<file path="config.mk">
export PLATFORM = asap7
export DESIGN_NAME = binary16_mul_seq
export DESIGN_NICKNAME = d
export VERILOG_FILES = /design/src/rtl/binary16_pkg.sv /design/src/rtl/binary16_round_pack.sv /design/src/rtl/binary16_mul_seq.sv
export SDC_FILE = /design/constraint.sdc
export NUM_CORES = 1
export LEC_CHECK = 0
export ABC_CLOCK_PERIOD_IN_PS = 350
export BUFFER_PORTS_ARGS = -buffer_cell BUFx2_ASAP7_75t_R
export CORE_MARGIN = 1
export CORE_UTILIZATION = 45
export CORNER = BC
export CTS_CLUSTER_DIAMETER = 8
export DETAILED_ROUTE_END_ITERATION = 12
export PLACE_DENSITY = 0.69
export REMOVE_ABC_BUFFERS = 1
export SYNTH_ARGS = -nofsm -noshare
export SYNTH_HDL_FRONTEND = slang
export SYNTH_SLANG_ARGS = --single-unit
</file>
<file path="constraint.sdc">
# times in ps, capacitances in fF
create_clock -name clk_in -period 350 [get_ports clk_in]
set_input_delay 35 -clock clk_in [delete_from_list [all_inputs] [get_ports clk_in]]
set_output_delay 35 -clock clk_in [all_outputs]
set_load 5 [all_outputs]
</file>
<file path="src/rtl/binary16_pkg.sv">
// Shared binary16 definitions for the iterative multiplier and divider.
// Format constants, FSM states, operand classes and the classifier.
package binary16_pkg;

  localparam int EXP_W   = 5;
  localparam int MANT_W  = 10;
  localparam int BIAS    = 15;
  localparam int EXP_MAX = 31;

  localparam logic [15:0] QNAN = 16'h7E00;
  localparam logic [15:0] INF  = 16'h7C00;

  typedef enum logic [1:0] {
    ST_IDLE,
    ST_MULTIPLYING,
    ST_NORMALIZING
  } state_e;

  typedef enum logic [1:0] {
    CLS_ZERO,
    CLS_NORMAL,
    CLS_INF,
    CLS_NAN
  } cls_e;

  // Subnormals land in CLS_ZERO because they are flushed.
  function automatic cls_e classify(input logic [14:0] x);
    cls_e c;
    c = CLS_NORMAL;
    if (x[14:10] == 5'd31) begin
      c = (x[9:0] != 10'd0) ? CLS_NAN : CLS_INF;
    end else if (x[14:10] == 5'd0) begin
      c = CLS_ZERO;
    end
    return c;
  endfunction

endpackage

</file>
<file path="src/rtl/binary16_round_pack.sv">
// Normalise a 22-bit significand product, round to nearest even and
// pack into binary16 with overflow to infinity and flush of underflow.
module binary16_round_pack
  import binary16_pkg::*;
(
  input  logic              sign,
  input  logic signed [6:0] exp_in,
  input  logic [21:0]       prod,
  output logic [15:0]       res
);

  logic [9:0]        m;
  logic [9:0]        mr;
  logic              g;
  logic              s;
  logic              up;
  logic              cy;
  logic signed [7:0] e;

  // Pick the leading-one position, round, then range-check the exponent.
  always_comb begin
    m  = prod[19:10];
    g  = prod[9];
    s  = |prod[8:0];
    e  = 8'(exp_in);
    if (prod[21]) begin
      m = prod[20:11];
      g = prod[10];
      s = |prod[9:0];
      e = 8'(exp_in) + 8'sd1;
    end
    up       = g & (s | m[0]);
    {cy, mr} = {1'b0, m} + {10'd0, up};
    if (cy) begin
      e = e + 8'sd1;
    end
    if (e >= 8'sd31) begin
      res = {sign, INF[14:0]};
    end else if (e <= 8'sd0) begin
      res = {sign, 15'd0};
    end else begin
      res = {sign, e[4:0], mr};
    end
  end

endmodule

</file>
<file path="src/rtl/binary16_mul_seq.sv">
// Iterative binary16 multiplier: one multiplier bit per cycle shift-add,
// fixed 12-cycle latency for every operand class, valid-pulse handshake.
module binary16_mul_seq
  import binary16_pkg::*;
(
  input  logic        clk_in,
  input  logic        rst,
  input  logic [15:0] a,
  input  logic [15:0] b,
  input  logic        data_valid_in,
  output logic [15:0] result,
  output logic        data_valid_out,
  output logic        busy
);

  state_e            state;
  state_e            state_next;
  logic              sign;
  logic [21:0]       mant_a;
  logic [10:0]       mant_b;
  logic signed [6:0] exp_sum;
  cls_e              cls_a;
  cls_e              cls_b;
  logic [21:0]       acc;
  logic [3:0]        count;
  logic [15:0]       packed_res;
  logic [15:0]       final_res;

  assign busy = (state != ST_IDLE);

  binary16_round_pack u_round_pack (
    .sign   (sign),
    .exp_in (exp_sum),
    .prod   (acc),
    .res    (packed_res)
  );

  // State register.
  always_ff @(posedge clk_in) begin
    if (rst) begin
      state <= ST_IDLE;
    end else begin
      state <= state_next;
    end
  end

  // Next-state: accept in idle, 11 multiply steps, one pack step.
  always_comb begin
    state_next = state;
    unique case (state)
      ST_IDLE: begin
        if (data_valid_in) begin
          state_next = ST_MULTIPLYING;
        end
      end
      ST_MULTIPLYING: begin
        if (count == 4'd0) begin
          state_next = ST_NORMALIZING;
        end
      end
      ST_NORMALIZING: begin
        state_next = ST_IDLE;
      end
      default: begin
        state_next = ST_IDLE;
      end
    endcase
  end

  // Special operands override the arithmetic result, NaN first.
  always_comb begin
    final_res = packed_res;
    if (cls_a == CLS_NAN || cls_b == CLS_NAN) begin
      final_res = QNAN;
    end else if ((cls_a == CLS_INF && cls_b == CLS_ZERO) ||
                 (cls_a == CLS_ZERO && cls_b == CLS_INF)) begin
      final_res = QNAN;
    end else if (cls_a == CLS_INF || cls_b == CLS_INF) begin
      final_res = {sign, INF[14:0]};
    end else if (cls_a == CLS_ZERO || cls_b == CLS_ZERO) begin
      final_res = {sign, 15'd0};
    end
  end

  // Operand capture, shift-add accumulation and result register.
  always_ff @(posedge clk_in) begin
    if (rst) begin
      sign           <= 1'b0;
      mant_a         <= 22'd0;
      mant_b         <= 11'd0;
      exp_sum        <= 7'sd0;
      cls_a          <= CLS_ZERO;
      cls_b          <= CLS_ZERO;
      acc            <= 22'd0;
      count          <= 4'd0;
      result         <= 16'h0000;
      data_valid_out <= 1'b0;
    end else begin
      data_valid_out <= 1'b0;
      unique case (state)
        ST_IDLE: begin
          if (data_valid_in) begin
            sign    <= a[15] ^ b[15];
            mant_a  <= {11'd0, 1'b1, a[9:0]};
            mant_b  <= {1'b1, b[9:0]};
            exp_sum <= $signed({2'b00, a[14:10]})
                     + $signed({2'b00, b[14:10]})
                     - 7'sd15;
            cls_a   <= classify(a[14:0]);
            cls_b   <= classify(b[14:0]);
            acc     <= 22'd0;
            count   <= 4'd10;
          end
        end
        ST_MULTIPLYING: begin
          if (mant_b[0]) begin
            acc <= acc + mant_a;
          end
          mant_a <= mant_a << 1;
          mant_b <= mant_b >> 1;
          if (count != 4'd0) begin
            count <= count - 4'd1;
          end
        end
        ST_NORMALIZING: begin
          result         <= final_res;
          data_valid_out <= 1'b1;
        end
        default: begin
          data_valid_out <= 1'b0;
        end
      endcase
    end
  end

endmodule

</file>
**Word-level counts from Yosys, hierarchy flattened**

Index checks and enable logic that the tools add are counted.
W data, S select, Z words.

- $add $sub $neg: 7
- $lt $le $gt $ge: 2
- Equal/unequal tests: 12
- Multiplexer cells: 31
- Bitwise operators: 3
- Reductions and logical operators: 24

Operators with widths:

| cell | count |
|---|---|
| $pmux W22 S2 | 2 |
| $mux W22 | 3 |
| $mux W15 | 4 |
| $mux W16 | 2 |
| $add A22 B22 Y22 | 1 |
| $pmux W11 S2 | 1 |
| $reduce_bool A10 Y1 | 2 |
| $mux W8 | 2 |
| $add A10 B1 Y11 | 1 |
| $mux W11 | 1 |
| $eq A2 B2 Y1 const B | 5 |
| $eq A5 B5 Y1 const B | 2 |
| $logic_not A5 Y1 | 2 |
| $mux W10 | 1 |
| $reduce_or A10 Y1 | 1 |
| $reduce_or A9 Y1 | 1 |
| $add A7 B2 Y8 const B | 1 |
| $add A8 B2 Y8 const B | 1 |
| $ge A8 B6 Y1 const B | 1 |
| $le A8 B1 Y1 const B | 1 |
| $mux W2 | 4 |
| $mux W4 | 2 |
| $ne A2 B2 Y1 const B | 4 |
| $pmux W4 S2 | 1 |
| 17 further kinds | 33 |

- Register bits: 90
- Input bits: 35
- Word-level logic and storage cells: 90

**Logic depth before layout (Yosys ltp)**

Gate-level depths: netlist of the first run.

- Depth after elaboration: 13
- Gate-level depth with buffers: 12

**Cells and area by module**

A second synthesis of the first run with hierarchy kept.

- Cells, all modules: 809
- Area total of the unflattened synthesis: 100.923 µm²

By module, submodules not included:

| module | times used | cells an instance | area an instance (µm²) |
|---|---|---|---|
| binary16_mul_seq | 1 | 644 | 83.456 |
| binary16_round_pack | 1 | 165 | 17.467 |

**Least setup slack after synthesis of the first run**

No wires, ideal clock.

- Kind: register to register
- From: register acc[21]
- To: register result[8]
- Data arrival time: 314.9 ps
- Setup slack: 21.9 ps
- Cell stages (with the launch flop): 13
- Buffers on the path: 3
- Clock period less this slack: 328.1 ps
- Cells stage by stage: DFFHQNx1 > INVx1 > BUFx2 > AO21x1 > OR4x1 > BUFx3 > OR3x1 > AOI211x1 > XNOR2x2 > AO31x2 > OR5x1 > BUFx6f > OAI22x1

- Longest elaborated chain between the ends: 12
- Elaborated cells between the ends (all ways): 17

Ends and longest elaborated chain:

| what | line | text |
|---|---|---|
| from (decl) | binary16_mul_seq.sv:24 | `logic [21:0] acc;` |
| from (signal assigned) | binary16_mul_seq.sv:117 | `acc <= acc + mant_a;` |
| $mux W1 / $mux W10 (equally long branches) | binary16_round_pack.sv:26 | `if (prod[21]) begin` |
| $or A1 B1 Y1 | binary16_round_pack.sv:32 | `up = g & (s \| m[0]);` |
| $and A1 B1 Y1 | binary16_round_pack.sv:32 |  |
| $add A10 B1 Y11 | binary16_round_pack.sv:33 | `{cy, mr} = {1'b0, m} + {10'd0, up};` |
| $mux W8 | binary16_round_pack.sv:34 | `if (cy) begin` |
| $le A8 B1 Y1 | binary16_round_pack.sv:39 | `end else if (e <= 8'sd0) begin` |
| $mux W15 | binary16_round_pack.sv:39 |  |
| $mux W15 * | binary16_round_pack.sv:37 | `if (e >= 8'sd31) begin` |
| $mux W15 * | binary16_mul_seq.sv:80 | `end else if (cls_a == CLS_ZERO \|\| cls_b == CLS_ZERO) begin` |
| $mux W15 * | binary16_mul_seq.sv:78 | `end else if (cls_a == CLS_INF \|\| cls_b == CLS_INF) begin` |
| $mux W16 * | binary16_mul_seq.sv:75 | `end else if ((cls_a == CLS_INF && cls_b == CLS_ZERO) \|\|` |
| $mux W16 * | binary16_mul_seq.sv:73 | `if (cls_a == CLS_NAN \|\| cls_b == CLS_NAN) begin` |
| to (signal assigned) | binary16_mul_seq.sv:126 | `result <= final_res;` |
| to (decl) | binary16_mul_seq.sv:11 | `output logic [15:0] result,` |

Every way passes the cells marked *; elsewhere a longest branch is shown, timed or not.
A chain may end at the register's enable or synchronous reset.

**Worst setup path in the final report of the first run**

- From: register acc[21]
- To: register result[7]

The elaborated chain is that of the path after synthesis.

==> summary.txt, run 1 <==
Worst setup path
  • CP Data Required Time: between 300 and 400 ps
  • Critical path launch point type: register
  • CP endpoint kind: register
  • CP max stage cell: DFFHQNx2
  • RR Startpoint: acc[21]$_SDFFE_PP0P_
  • Reg2Reg Depth: 10
  • Crit-path max cell delay: 51 ps
  • Critical path, cell by cell: BUFx2 -> INVx2 -> AO21x1 -> OR4x1 -> OR5x1 -> AND4x2 -> AO21x2 -> OA211x2 -> OR5x2 -> OAI22x1
  • Reg2reg setup slack: between 10 and 15 ps
  • Reg-to-reg endpoint: result[7]$_SDFFE_PP0P_
  • Crit path arrival time: ~370 ps
  • Crit Path Category: reg -> reg
  • Worst-path fanout max: 11

Clock tree
  • Clk slew on worst S/H paths: about 22 ps
  • Max Root-Sink Buffers: 2
  • H-Tree Depth: 3
  • Number of CTS-inserted buffers: 9
  • Clk Latency, worst-skew pair: approximately 50 ps
  • CTS tree: done
  • CTS Hold Buffers Added: 0
  • Root Driver: BUFx4
  • CTS sink cnt: 90

Detailed routing
  • M4 WL: 117 um
  • DRT Wirelength: between 1500 and 2000 um
  • Post-route M2 wirelength: 693 um
  • DRC viols: 0
  • Via count: 6321
  • First-pass DRT Iterations: 4
  • ANT nets after route: 0
  • Initial DRC Count: roughly 180
  • DR WL M3: slightly below 900 um
  • Via/cell ratio: ~7.5
  • Routed WL per cell: 2.04 um

Synth
  • #FFs+latches synth: 90
  • Syn Area/Cell: 0.130 sq um
  • Yosys warns: 1
  • Netlist cell types: 44
  • Yosys top cell area share: between 20 and 30%
  • Top post-synthesis cells by area: DFFHQNx1, XNOR2x2, OA211x2
  • Share of the yosys chip area belonging to registers: 28.9%
  • Mapped Area: ~91 sq um
  • Post-Synthesis Cells: about 700
  • Leading area contributor after synthesis: DFFHQNx1
  • Fraction of registers with async set/reset: 0%
  • Synth Flop Type: DFFHQNx1

Place
  • Placed Cells: 821
  • DPL Wire Length: 1320 um
  • Port buffer count: 52
  • Area after DPL: 95.5 sq um
  • Final GP Congestion: slightly below 0.6

Floorplanning
  • Io pins: between 50 and 60
  • Core ar.: between 150 and 200 sq um
  • Die ar.: 263 sq um
  • Die height: between 15 and 20 um
  • DIE WIDTH: 16.2 um
  • Starting Density: between 40% and 50%
  • # rows: 52

STA
  • Setup violators final: 0
  • Tmin final: 336 ps
  • Clock skew: roughly 3.2 ps
  • RSZ-0062 raised after global routing: no
  • Worst slew margin: between 60% and 70%
  • Least-Margin Pin Slew: around 120 ps
  • Fmax: roughly 3000 MHz
  • Post-route setup TNS: 0 ps
  • Fin crit share: 96.1%
  • Slew Viols, Final: 0
  • Final Hold Fails: 0

Global routing
  • Largest net degree at the start of global routing: 39
  • Via count of the first global-routing pass: 5894
  • First-pass GRT wire length: roughly 2800 um
  • Grt ovf: 0
  • Total GRT Usage: under 10%

Final layout
  • N_diodes: 0
  • Share of cells above drive strength 1: between 40% and 50%
  • Final core occ: approximately half
  • Final Cell Area: 98.0 sq um
  • Fin cells: 839
  • Fin nets: 770
  • Synth-to-Final Area Change: 7.88%

Power
  • Pleak: ~0.063 uW
  • Power Density: around 11000 nW/um^2
  • Tot Pwr: approximately 1000 uW
  • Max VDD drop: between 0.003 and 0.004 V

Min path
  • Worst hold start: a[0]
  • WHS Endpoint: mant_a[0]$_SDFFE_PP0P_
  • HP Class: in -> reg
  • Hold path depth: 3

Run
  • Max-cap violations: 0

Outcome
  • Outcome: finished clean
how the worst max path moves through the flow:
stage | to | depth (start not counted) | start | slack [ps]
final | result[7]$_SDFFE_PP0P_ | 10 | acc[21]$_SDFFE_PP0P_ | 14
after global routing | result[7]$_SDFFE_PP0P_ | 10 | acc[21]$_SDFFE_PP0P_ | 5
after CTS | result[7]$_SDFFE_PP0P_ | 9 | acc[21]$_SDFFE_PP0P_ | 2
after detailed placement | result[8]$_SDFFE_PP0P_ | 9 | acc[21]$_SDFFE_PP0P_ | -13
after global placement | result[8]$_SDFFE_PP0P_ | 9 | acc[21]$_SDFFE_PP0P_ | -8
after floorplan | result[8]$_SDFFE_PP0P_ | 9 | acc[21]$_SDFFE_PP0P_ | -59
flip-flops by register name, summed over array words and instances (netlist names):
| signal | cells |
|---|---|
| exp_sum | 7 |
| cls_b | 2 |
| count | 4 |
| cls_a | 2 |
| result | 16 |
| data_valid_out | 1 |
| mant_a | 22 |
| sign | 1 |
| acc | 22 |
| mant_b | 11 |
| state | 2 |
stage by stage:
stage	hold slack (ps)	worst slack [ps]
after floorplan	29.7	-58.8
after global placement	35.3	-8.15
after detailed placement	35.4	-13.3
after CTS	9.01	2.16
after global routing	7.59	5.27
final	10.7	13.5
worst max-delay path, delay by kind of cell (launching register included):
family / cells / cell delay (ps)
AOI/OAI and AO/OA: 4 / 90
buffers and inverters: 2 / 38
DFF: 1 / 51
and+or+nand+nor: 4 / 140
report_power, final:
group / switching, uW / internal [uW]
clock: 145 / 151
combinational: 135 / 135
sequential: 39.6 / 429
repair_timing:
action	4_1_cts	5_1_grt
setup endpoints to repair	9	9
resized for setup	2	1
pin swaps	0	1
setup buffers	0	2
gates cloned	0	1
cell usage after synthesis (2+ instances only):
cell type   n
XNOR2x2    39
NOR2x1     19
AO222x2     2
OAI21x1    20
BUFx6f      2
AND4x1      5
AO32x1      2
AOI221x1    4
AND5x1      3
NOR3x1      3
XOR2x2     15
AO21x1     44
AO221x1     8
AOI21x1    10
BUFx3       4
OR5x1       8
BUFx2      49
AO211x2     4
OR3x1      28
OR4x1      12
DFFHQNx1   90
FAx1        4
OA211x2    39
OA31x2      3
AND3x1     18
AO31x2      2
OR2x2      25
NAND2x1    48
OAI22x1    21
OA21x2     34
AND2x2     28
INVx1      57
NAND3x1     4
MAJx2      14
AOI211x1   20
per-layer routing:
metal / GRT usage, % / up-vias / share of wire (%)
M6: 0 / 0 / 0
M5: 1.60 / 0 / 1.9
M7: 0 / - / 0
M2: 18.2 / 3497 / 41
M4: 2.47 / 30 / 6.8
M1: - / 2534 / -
M3: 16.4 / 260 / 51
kinds of logic (layout without fill, tap and decap cells):
logic type	after synthesis	in the layout	synth area share (%)
AOI/OAI and AO/OA	220	220	30.4
and+or+nand+nor	202	203	20.7
buffers and inverters	112	149	7.38
DFF	90	90	28.9
xor gates and xnor gates	55	55	9.73
adders and majority gates	18	18	2.92
area by class of cell:
| type | count | area [sq um] |
|---|---|---|
| Clock inverter | 3 | 0.306 |
| Tap cell | 104 | 3.03 |
| Clock buffer | 12 | 1.91 |
| Fill cell | 961 | 101 |
| Sequential cell | 90 | 26.3 |
| Multi-Input combinational cell | 496 | 58.0 |
| Inverter | 57 | 2.51 |
| Timing Repair Buffer | 77 | 5.96 |
placed cells by master, fill, tap and decap left out, drive strengths merged, types with 15 or more instances in the layout:
| cell type | n |
|---|---|
| DFFHQN | 90 |
| NAND2 | 48 |
| AND3 | 18 |
| XOR2 | 15 |
| OA211 | 39 |
| OR2 | 25 |
| AO21 | 45 |
| XNOR2 | 40 |
| OA21 | 34 |
| BUF | 89 |
| AOI211 | 20 |
| OR3 | 28 |
| INV | 60 |
| AND2 | 28 |
| NOR2 | 19 |
| OAI22 | 21 |
| OAI21 | 20 |
(Power assumes the default switching activity.)
==> inputs of run 2 (changes only) <==
CAP_MARGIN = 5   (was not set)
CORE_UTILIZATION = 50   (was 45)
PLACE_DENSITY = 0.74   (was 0.69)
==> summary.txt, run 2 (synthesis results as in run 1) <==
Detailed routing
  • Post-route M2 wirelength: 664 um (was 693 um)
  • DR WL M3: 869 um (was 867 um)
  • Via count: 6404 (was 6321)
  • Routed WL per cell: 2.05 um (was 2.04 um)
  • Via/cell ratio: 7.70 (was 7.53)
  • M4 WL: 128 um (was 117 um)
  • Initial DRC Count: 183 (was 175)
  • First-pass DRT Iterations: 4 (unchanged)
  • DRC viols: 0 (unchanged)
  • ANT nets after route: 0 (unchanged)
  • DRT Wirelength: 1700 um (was 1710 um)

STA
  • Final Hold Fails: 0 (unchanged)
  • Fmax: 2980 MHz (was 2970 MHz)
  • Clock skew: 3.52 ps (was 3.19 ps)
  • Worst slew margin: 66.1% (was 62.8%)
  • RSZ-0062 raised after global routing: no (unchanged)
  • Slew Viols, Final: 0 (unchanged)
  • Hold_ws: 9.64 ps (was 10.7 ps)
  • Least-Margin Pin Slew: 108 ps (was 119 ps)
  • Setup violators final: 0 (unchanged)
  • Fin crit share: 96.0% (was 96.1%)
  • Tmin final: 336 ps (about the same)

Final layout
  • Top Registers: acc (22), mant_a (22), result (16) (unchanged)
  • N_diodes: 0 (unchanged)
  • Multi-input logic area: 58.0 sq um (unchanged)
  • Share of cells above drive strength 1: 41.6% (about the same)
  • Fill count: 874 (was 961)
  • Fin nets: 768 (was 770)
  • Commonest non-fill, non-tap cell in the layout: DFFHQNx1 (unchanged)
  • Synth-to-Final Area Change: 7.86% (was 7.88%)
  • Final Cell Area: 98.0 sq um (about the same)
  • Seq. cell area: 26.3 sq um (unchanged)
  • Most frequent cells in the layout: DFFHQNx1, INVx1, BUFx2 (unchanged)
  • Final core occ: 55.1% (was 49.3%)

Worst setup path
  • Critical path launch point type: register (unchanged)
  • CP delay by family, top: simple AND/OR/NAND/NOR gates (unchanged)
  • CP max stage cell: DFFHQNx2 (unchanged)
  • Crit path arrival time: 372 ps (was 373 ps)
  • CP Data Required Time: 386 ps (was 387 ps)
  • Crit-path max cell delay: 51 ps (about the same)
  • Crit Path Category: reg -> reg (unchanged)
  • CP bufs+invs: 2 (unchanged)
  • Worst path depth: 10 (unchanged)
  • Reg2Reg Depth: 10 (unchanged)
  • CP endpoint kind: register (unchanged)
  • Critical path, cell by cell: BUFx3 -> INVx2 -> AO21x1 -> OR4x1 -> OR5x1 -> AND4x2 -> AO21x2 -> OA211x2 -> OR5x2 -> OAI22x1 (was BUFx2 -> INVx2 -> AO21x1 -> OR4x1 -> OR5x1 -> AND4x2 -> AO21x2 -> OA211x2 -> OR5x2 -> OAI22x1)
  • Worst-path fanout max: 11 (unchanged)

Floorplanning
  • Starting Density: 51.1% (was 45.7%)
  • Die ar.: 240 sq um (was 263 sq um)
  • DIE WIDTH: 15.5 um (was 16.2 um)
  • Core ar.: 178 sq um (was 199 sq um)
  • Die height: 15.5 um (was 16.2 um)
  • Io pins: 53 (unchanged)
  • # rows: 49 (was 52)

Global routing
  • Grt ovf: 0 (unchanged)
  • Via count of the first global-routing pass: 5895 (was 5894)
  • Largest net degree at the start of global routing: 28 (was 39)
  • Total GRT Usage: 8.54% (was 7.97%)
  • First-pass GRT wire length: 2740 um (was 2780 um)

Clock tree
  • Clk slew on worst S/H paths: 22 ps (about the same)
  • Root Driver: BUFx4 (unchanged)
  • H-Tree Depth: 3 (unchanged)
  • CTS Hold Buffers Added: 0 (unchanged)
  • CTS tree: done (unchanged)
  • CTS sink cnt: 90 (unchanged)
  • Clk Latency, worst-skew pair: 50 ps (about the same)
  • Number of CTS-inserted buffers: 9 (unchanged)
  • Max Root-Sink Buffers: 2 (unchanged)

Power
  • Pleak: 0.0632 uW (was 0.0633 uW)
  • Max VDD drop: 0.00382 V (was 0.00308 V)
  • Power Density: 10600 nW/um^2 (about the same)

Place
  • Final GP Congestion: 0.570 (was 0.582)
  • Area after DPL: 95.2 sq um (was 95.5 sq um)
  • Port buffer count: 52 (unchanged)
  • DPL Wire Length: 1310 um (was 1320 um)

Min path
  • HP Class: in -> reg (unchanged)
  • Hold path depth: 2 (was 3)

Run
  • Max-cap violations: 0 (unchanged)

Outcome
  • Outcome: finished clean (unchanged)
-- run 2: cell types whose count changed in the layout (fill, tap and decap cells not counted) --
cell	before	now
BUFx2	53	52
BUFx3	24	23
CKINVDCx5p33	0	1
INVx3	1	0
INVx5	0	3
INVx6	2	0
-- run 2: cell type report --
type	instances	area share [%]
sequential	90	26.8
multi-input combinational	496	59.2
clock inverter	4	0.640
tap	98	2.92
clock buffer	12	1.95
inverter	57	2.56
timing repair buffer	75	5.92
-- run 2: path summary, 6_finish.rpt --
path | startpoint | endpoint | slack [ps]
worst max-delay path | acc[21]$_SDFFE_PP0P_ | result[3]$_SDFFE_PP0P_ | 14
worst min-delay path | rst | result[15]$_SDFFE_PP0P_ | 10
worst max register to register | acc[21]$_SDFFE_PP0P_ | result[3]$_SDFFE_PP0P_ | 14
worst min register to register | result[8]$_SDFFE_PP0P_ | result[8]$_SDFFE_PP0P_ | 36
-- run 2: metrics by stage --
stage	power, uW	worst slack, ps	setup TNS (ps)	std cells
finish	1040	14.0	0	832
floorplan	701	-58.8	-573	642
CTS	1040	2.08	0	830
detailed placement	752	-12.6	-97.7	814
global placement	748	-7.38	-49.6	814
global route	1070	6.65	0	832
-- run 2: routing by layer --
layer  GRT usage [%]  vias to the layer above  part of all wire [%]
M3              17.9                      309                    51
M7                 0                        -                     0
M2              19.0                     3534                    39
M4              2.41                       31                   7.5
M5              1.95                        0                   2.4
M1                 -                     2530                     -
M6                 0                        0                     0
-- run 2: repair_timing --
action                     4_1_cts  5_1_grt
setup buffers                    0        1
pin swaps                        0        1
setup endpoints to repair        9        9
resized for setup                2        1
gates cloned                     0        1
-- run 2: power breakdown --
group / leakage, uW / switching (uW) / internal [uW]
logic: 0.0465 / 136 / 135
clock network: 0.00202 / 150 / 154
registers: 0.0147 / 39.8 / 429
